[src/rtl/instr_fetch_if.sv]
// Fetch-stage port bundle between the fetch stage and its control/ROM side.
// The slave modport is the fetch stage; the master modport is the control side.
interface instr_fetch_if #(
    parameter int PC_W      = 10,
    parameter int INSTR_W   = 9,
    parameter int LUT_IDX_W = 4,
    parameter int CNT_W     = 16
);
    logic                 Stall;
    logic                 BranchEn;
    logic                 Absolute;
    logic [LUT_IDX_W-1:0] TargetIdx;
    logic [INSTR_W-1:0]   InstrIn;
    logic                 LutWe;
    logic [LUT_IDX_W-1:0] LutAddr;
    logic [PC_W-1:0]      LutData;
    logic [PC_W-1:0]      ProgCounter;
    logic [INSTR_W-1:0]   Instr;
    logic                 Done;
    logic [CNT_W-1:0]     RetiredCnt;

    modport slave (
        input  Stall, BranchEn, Absolute, TargetIdx, InstrIn,
        input  LutWe, LutAddr, LutData,
        output ProgCounter, Instr, Done, RetiredCnt
    );

    modport master (
        output Stall, BranchEn, Absolute, TargetIdx, InstrIn,
        output LutWe, LutAddr, LutData,
        input  ProgCounter, Instr, Done, RetiredCnt
    );
endinterface

[src/rtl/instr_fetch.sv]
// Program counter and instruction fetch for the 9-bit core: sequential,
// LUT-absolute and LUT-relative next-PC, halt detection and retired count.
module instr_fetch #(
    parameter int                 PC_W      = 10,
    parameter int                 INSTR_W   = 9,
    parameter int                 LUT_IDX_W = 4,
    parameter logic [INSTR_W-1:0] HALT_CODE = 9'b011111111,
    parameter int                 CNT_W     = 16
) (
    input  logic          Clk,
    input  logic          Reset,
    instr_fetch_if.slave  bus
);
    typedef enum logic {ST_RUN, ST_HALT} state_e;

    state_e           state_q, state_d;
    logic [PC_W-1:0]  pc_q, pc_d;
    logic [CNT_W-1:0] cnt_q, cnt_d;
    logic [PC_W-1:0]  lut_q [2**LUT_IDX_W];
    logic [PC_W-1:0]  lut_rd;
    logic             done;

    // Reads return the value held before any write landing on this same edge.
    assign lut_rd = lut_q[bus.TargetIdx];

    always_comb begin
        state_d = state_q;
        pc_d    = pc_q;
        cnt_d   = cnt_q;
        if (state_q == ST_RUN && !bus.Stall) begin
            if (bus.InstrIn == HALT_CODE) begin
                state_d = ST_HALT;
            end else begin
                if (bus.BranchEn && bus.Absolute) begin
                    pc_d = lut_rd;
                end else if (bus.BranchEn) begin
                    pc_d = pc_q + lut_rd;
                end else begin
                    pc_d = pc_q + PC_W'(1);
                end
                if (cnt_q != '1) begin
                    cnt_d = cnt_q + CNT_W'(1);
                end
            end
        end
    end

    // NOTE: state registers use non-blocking assignments so every flop samples pre-edge values.
    always_ff @(posedge Clk) begin
        if (Reset) begin
            state_q <= ST_RUN;
            pc_q    <= '0;
            cnt_q   <= '0;
        end else begin
            state_q <= state_d;
            pc_q    <= pc_d;
            cnt_q   <= cnt_d;
        end
    end

    // NOTE: the target LUT is deliberately left out of reset so boot-loaded entries survive it.
    always_ff @(posedge Clk) begin
        if (bus.LutWe) begin
            lut_q[bus.LutAddr] <= bus.LutData;
        end
    end

    assign done            = (state_q == ST_HALT);
    assign bus.Done        = done;
    assign bus.ProgCounter = pc_q;
    assign bus.RetiredCnt  = cnt_q;
    assign bus.Instr       = done ? '0 : bus.InstrIn;
endmodule
[src/flat_wrapper.sv]
// flat-port wrapper written by rule: the top's interface ports become plain ports
module instr_fetch_flat 
#(
    parameter int                 PC_W      = 10,
    parameter int                 INSTR_W   = 9,
    parameter int                 LUT_IDX_W = 4,
    parameter logic [INSTR_W-1:0] HALT_CODE = 9'b011111111,
    parameter int                 CNT_W     = 16
)
  (Clk, Reset, bus_Stall, bus_BranchEn, bus_Absolute, bus_TargetIdx, bus_InstrIn, bus_LutWe, bus_LutAddr, bus_LutData, bus_ProgCounter, bus_Instr, bus_Done, bus_RetiredCnt);
  instr_fetch_if #(.PC_W(PC_W), .INSTR_W(INSTR_W), .LUT_IDX_W(LUT_IDX_W), .CNT_W(CNT_W)) bus_i ();
  input  logic Clk;
  input  logic Reset;
  input wire logic [$bits(bus_i.Stall)-1:0] bus_Stall;
  input wire logic [$bits(bus_i.BranchEn)-1:0] bus_BranchEn;
  input wire logic [$bits(bus_i.Absolute)-1:0] bus_Absolute;
  input wire logic [$bits(bus_i.TargetIdx)-1:0] bus_TargetIdx;
  input wire logic [$bits(bus_i.InstrIn)-1:0] bus_InstrIn;
  input wire logic [$bits(bus_i.LutWe)-1:0] bus_LutWe;
  input wire logic [$bits(bus_i.LutAddr)-1:0] bus_LutAddr;
  input wire logic [$bits(bus_i.LutData)-1:0] bus_LutData;
  output wire logic [$bits(bus_i.ProgCounter)-1:0] bus_ProgCounter;
  output wire logic [$bits(bus_i.Instr)-1:0] bus_Instr;
  output wire logic [$bits(bus_i.Done)-1:0] bus_Done;
  output wire logic [$bits(bus_i.RetiredCnt)-1:0] bus_RetiredCnt;
  assign bus_i.Stall = bus_Stall;
  assign bus_i.BranchEn = bus_BranchEn;
  assign bus_i.Absolute = bus_Absolute;
  assign bus_i.TargetIdx = bus_TargetIdx;
  assign bus_i.InstrIn = bus_InstrIn;
  assign bus_i.LutWe = bus_LutWe;
  assign bus_i.LutAddr = bus_LutAddr;
  assign bus_i.LutData = bus_LutData;
  assign bus_ProgCounter = bus_i.ProgCounter;
  assign bus_Instr = bus_i.Instr;
  assign bus_Done = bus_i.Done;
  assign bus_RetiredCnt = bus_i.RetiredCnt;
  instr_fetch #(.PC_W(PC_W), .INSTR_W(INSTR_W), .LUT_IDX_W(LUT_IDX_W), .HALT_CODE(HALT_CODE), .CNT_W(CNT_W)) u_core (.Clk(Clk), .Reset(Reset), .bus(bus_i));
endmodule
[config.mk]
export PLATFORM = ihp-sg13g2
export DESIGN_NAME = instr_fetch_flat
export DESIGN_NICKNAME = d
export VERILOG_FILES = /design/src/rtl/instr_fetch_if.sv /design/src/rtl/instr_fetch.sv /design/src/flat_wrapper.sv
export SDC_FILE = /design/constraint.sdc
export NUM_CORES = 1
export LEC_CHECK = 0
export BUFFER_PORTS_ARGS = -buffer_cell sg13g2_buf_1
export CAP_MARGIN = 20
export CORE_MARGIN = 20
export CORE_UTILIZATION = 54
export DETAILED_ROUTE_END_ITERATION = 12
export PLACE_DENSITY = 0.75
export SYNTH_ARGS = -nofsm -noshare
export SYNTH_HDL_FRONTEND = slang
export SYNTH_SLANG_ARGS = --single-unit
[constraint.sdc]
create_clock -name Clk -period 3.8 [get_ports Clk]
set_input_delay 0.76 -clock Clk [delete_from_list [all_inputs] [get_ports Clk]]
set_output_delay 0.76 -clock Clk [all_outputs]
set_load 0.02 [all_outputs]
# --- Yosys cells after proc, flatten, opt, wreduce, memory -nomap -nowiden ---
# Memory sizes are Yosys's and may differ from the RTL's.
# Index checks and enable logic that the tools add are counted.
totals:
  word_cells: 22
  in_bits: 33
  mem_bits_rw: 160
  n_memories: 1
  regBits: 27
classes:
  n_bitwise: 2
  n_mux: 5
  n_eq_ne: 2
  add_sub_neg: 3
  reduce_logical: 6
mem_list:
  columns: ["memory", "depth", "width", "read_ports", "rd_ports_with_merged_regs", "write_ports", "line_no", "rtl"]
  rows:
  - ["u_core.lut_q", 16, 10, 1, 0, 1, "instr_fetch.sv:19", "logic [PC_W-1:0] lut_q [2**LUT_IDX_W];"]
op_table:
  columns: ["op", "n"]
  rows:
  - ["2-to-1 mux 10 bit", 2]
  - ["adder 16 x 1 -> 16 bit, second input constant", 1]
  - ["inequality test 16 bit, second input constant", 1]
  - ["adder 10 x 1 -> 10 bit, second input constant", 1]
  - ["adder 10 bit", 1]
  - ["equality test 9 x 8 -> 1 bit, second input constant", 1]
  - ["2-to-1 mux 9 bit", 1]
  - ["AND reduction 2 bit", 2]
  - ["AND reduction 3 bit", 1]
  - ["logical AND 1 bit", 2]
  - ["2-to-1 mux 1 bit", 2]
  - ["NOT 1 bit", 2]
  - ["zero test 1 bit", 1]

# --- Depth between registers and ports, before layout ---
# An unclocked memory read counts as a cell.
depth:
  ltp_word: 4
  depth_mapped: 16
  depth_no_buf: 11

# --- Worst setup path after synthesis ---
# OpenSTA, ideal clock, no wires.
synth_timing:
  kind: "input to register"
  startpoint: "input port bus_TargetIdx[0]"
  endpoint: "register u_core.pc_q[9] (netlist: u_core.bus.ProgCounter[9])"
  setup_slack_ps: 1208
  t_arrival_ps: 2466
  setup_ps: 126
  path_buffers: 5
  required_time_ps: 3674
  path_stages: 16
  cell_sequence: "buf_8 buf_16 inv_2 mux2_1 a221oi_1 buf_1 or2_1 buf_2 nand3_1 or3_1 buf_2 nand4_1 nand3_1 mux2_1 mux2_1 a21oi_1"
synth_via:
  elab_chain_len: 4
synth_rtl:
  columns: ["element", "line_no", "rtl"]
  rows:
  - ["start, declared", "flat_wrapper.sv:17", "input wire logic [$bits(bus_i.TargetIdx)-1:0] bus_TargetIdx;"]
  - ["memory read (16 x 10 bit) (*)", null, null]
  - ["adder 10 bit", "instr_fetch.sv:37", "pc_d = pc_q + lut_rd;"]
  - ["2-to-1 mux 10 bit", "instr_fetch.sv:36", "end else if (bus.BranchEn) begin"]
  - ["2-to-1 mux 10 bit (*)", "instr_fetch.sv:34", "if (bus.BranchEn && bus.Absolute) begin"]
  - ["end signal, assigned", "instr_fetch.sv:56", "pc_q <= pc_d;"]
  - ["end, declared", "instr_fetch.sv:17", "logic [PC_W-1:0] pc_q, pc_d;"]
# Every way passes the cells marked *; elsewhere a longest branch is shown, timed or not.
# A chain may end at the register's enable or synchronous reset.

# --- Worst setup path in the final report ---
layout_timing:
  startpoint: "input port bus_TargetIdx[3]"
  endpoint: "register u_core.pc_q[9] (netlist: u_core.bus.ProgCounter[9])"
# The elaborated chain is that of the path after synthesis.

==> results.ini <==
[grt]
grt_pass1_vias=7084
grt_max_degree=17
grt_pass1_wl_um=49400
grt_antenna_before_repair=0
grt_usage=0.0884
grt_remaining_overflow=0

[finish]
nFillCells=1490
final_nets=1156
synthToLayoutAreaGrowth_pct=17.2
antenna_cells=0
stdcell_area_mm2=0.0210
drive_gt1_frac=0.0586

[drt]
drc_errors=0
first_iter_violations=262
route.metal4.wl_um=395
avgViaCountPerCell=5.95
wirelength_um=32100
drt-metal2-wl_um=16200
ant_nets=0
avgRoutedWirePerCell_um=28.5
dr.pass1.iters=4
vias=6700
wl_metal3_um=15500

[synthesis]
synthTopCellsByArea=dfrbpq_1 51%, mux2_1 20%, mux4_1 7.4%, nor2_1 2.9%, buf_1 2.3%
avgSynthCellArea_um2=21.7
yosys-mux-area-fraction=0.271
yosysSeqAreaShare=0.511
yosys.area_share.simple=0.110
syn-cell-area_mm2=0.0179
netlist.top_cell.by_area=dfrbpq_1
yosys_warnings=1
ys_types=38
synth_top_area_frac=0.511
synth_compound_area_frac=0.0407
synth_xor_area_frac=0.0130
synth_cells=825
synth_ff_type=dfrbpq_1
synth-seq-cells=187
synth_comb_area_leader=multiplexers

[setup_path]
path_class=in2reg
r2r_start=u_core.lut_q[1][0]$_DFFE_PP_
cp.arrival_ns=3.17
crit_path_end_kind=register
cp_max_fo=7
rr_endpoint=u_core.bus.ProgCounter[5]$_SDFFE_PP0P_
required_ns=4.04
reg2reg_depth=12
ff2ff_setup_slack_ns=1.55
start_kind=primary input

[timing]
slew_violations=0
finalSetupViolCount=0
final.setup.tns_ns=0
holdWs_ns=0.314
timing.final.crit_share=0.770
slew_headroom=0.633
rsz0062_at_grt=false
fmax_mhz=342
hold_viol=0
worstMarginPinSlew_ns=0.920
drv_fanout=1
finalClockSkew_ns=0.0113
fin_crit_ns=2.93

[clock_network]
ctsHtreeMaxLevel=5
postCtsHoldBufs=0
clk_latency_ns=0.38
clk_pin_slew_worst_paths_ns=0.03
clock_sinks=187
numCtsBuffers=49
postCtsSetupBuffers=0
ctsLongestPathBuffers=3
cts_tree=done
cts_resized=0
clock-root-buffer=buf_8

[run_status]
status=finished with violations
failed_checks=fanout limit

[pwr]
seqPwrFrac=0.566
p_comb_frac=0.116
power_frac_clock=0.318
vdd_drop_max_mv=4.37
p_total_w=0.00588
p_per_area_mw_per_mm2=280
p_sw_frac=0.180
p_sw_w=0.00106
intPower_w=0.00482
p_leak_nw=848

[placement]
placed_area_mm2=0.0195
place.detailed.hpwl_um=24000
place_congestion=0.487
io_buffers=68

[die]
core_mm2=0.0323
dieArea_mm2=0.0494
rows=47
die_h_um=222
die_w_um=222
num_io_pins=69
tap_cells=0
start_util=0.554

[worst_hold_path]
min_path_type=reg2reg
whs_path_depth=2
hold_start=u_core.bus.RetiredCnt[14]$_SDFFE_PP0P_
hold_path_end=u_core.bus.RetiredCnt[14]$_SDFFE_PP0P_

[job]
maxCapViolCount=0

## through the flow
stage | std cells | utilization | setup slack, ns
after floorplan | 1011 | - | 1.21
after global placement | 1072 | 0.602 | 0.624
after detailed placement | 1072 | 0.602 | 0.549
after CTS | 1126 | 0.650 | 0.920
after global routing | 1126 | 0.650 | 0.733
final | 1126 | 0.650 | 0.873
## logic make-up after synthesis
logic type      Yosys count
buf+inv                 103
mux                     229
flops                   187
compound gates           69
simple gates            220
other cells               1
xor+xnor                 16
## worst max path at each step
stage                                                  end  slack (ns)  cells after the start             start
CTS                 u_core.bus.ProgCounter[8]$_SDFFE_PP0P_        0.92                     13  bus_TargetIdx[3]
finish              u_core.bus.ProgCounter[9]$_SDFFE_PP0P_        0.87                     13  bus_TargetIdx[3]
global route        u_core.bus.ProgCounter[5]$_SDFFE_PP0P_        0.73                     14  bus_TargetIdx[0]
global placement    u_core.bus.ProgCounter[9]$_SDFFE_PP0P_        0.62                     13  bus_TargetIdx[3]
detailed placement  u_core.bus.ProgCounter[8]$_SDFFE_PP0P_        0.55                     13  bus_TargetIdx[3]
floorplan           u_core.bus.ProgCounter[9]$_SDFFE_PP0P_        1.21                     16  bus_TargetIdx[0]
## cell type report
type	instances	area, µm²	area share
Inverter	26	147	0.00700
Tie cell	187	1360	0.0646
Timing Repair Buffer	138	1010	0.0481
Clock inverter	5	27.2	0.00130
Multi-Input combinational cell	534	7790	0.371
Clock buffer	49	1500	0.0717
Sequential cell	187	9160	0.436
## power groups by stage
stage,Sequential (W),Clock (W),Combinational (W)
2_1_floorplan,0.00329,0,0.000561
3_3_place_gp,0.00334,0,0.000654
3_5_place_dp,0.00335,0,0.000670
4_1_cts,0.00333,0.00188,0.000676
5_1_grt,0.00336,0.00196,0.000744
6_report,0.00333,0.00187,0.000680
## cell usage in the layout (no fill, tap or decap), types with 3 or more instances in the layout
cell and instances:
a21o_1 5, a21oi_1 21, a221oi_1 12, a22oi_1 11, and2_1 11, and3_1 5, and4_1 3, buf_1 133
buf_16 16, buf_2 5, buf_8 33, dfrbpq_1 187, inv_1 28, inv_2 3, mux2_1 194, mux4_1 35
nand2_1 29, nand2b_1 7, nand3_1 16, nand4_1 8, nor2_1 71, nor2b_1 12, nor3_1 29, nor3_2 3
nor4_1 11, o21ai_1 20, or2_1 3, tiehi 187, xnor2_1 10, xor2_1 6
## worst max-delay path: stages
cell and delay [ns]:
buf_1 0.25, buf_1 0.30, mux4_1 0.19, mux2_1 0.17, a221oi_1 0.33, or2_1 0.20
and4_1 0.18, a22oi_1 0.12, nand4_1 0.09, nand3_1 0.18, mux2_1 0.18, mux2_1 0.16
a21oi_1 0.06
## Yosys cell counts, types with 3 or more instances
| master | instances |
|---|---|
| o21ai_1 | 20 |
| nand4_1 | 8 |
| nor3_1 | 29 |
| buf_1 | 57 |
| nand2b_1 | 7 |
| nor3_2 | 3 |
| buf_2 | 8 |
| dfrbpq_1 | 187 |
| a21oi_1 | 21 |
| nor4_1 | 11 |
| buf_16 | 3 |
| xnor2_1 | 10 |
| inv_1 | 23 |
| and3_1 | 5 |
| nand3_1 | 16 |
| nor2_1 | 71 |
| a21o_1 | 5 |
| a221oi_1 | 12 |
| nand2_1 | 29 |
| and2_1 | 11 |
| a22oi_1 | 11 |
| buf_8 | 7 |
| or2_1 | 3 |
| xor2_1 | 6 |
| mux4_1 | 35 |
| and4_1 | 3 |
| inv_2 | 3 |
| nor2b_1 | 12 |
| mux2_1 | 194 |
## sequential cells by signal (all words and copies together) (netlist names)
signal                  flops
u_core.bus.Done             1
u_core.bus.RetiredCnt      16
u_core.bus.ProgCounter     10
u_core.lut_q              160
## metal layers
metal	vias up	part of all wire	GRT usage
Metal2	3052	0.51	0.209
Metal3	92	0.48	0.150
Metal1	3554	-	-
Metal5	-	0.00065	0
Metal4	2	0.012	0
No activity file was read; power rests on OpenSTA's default activity.
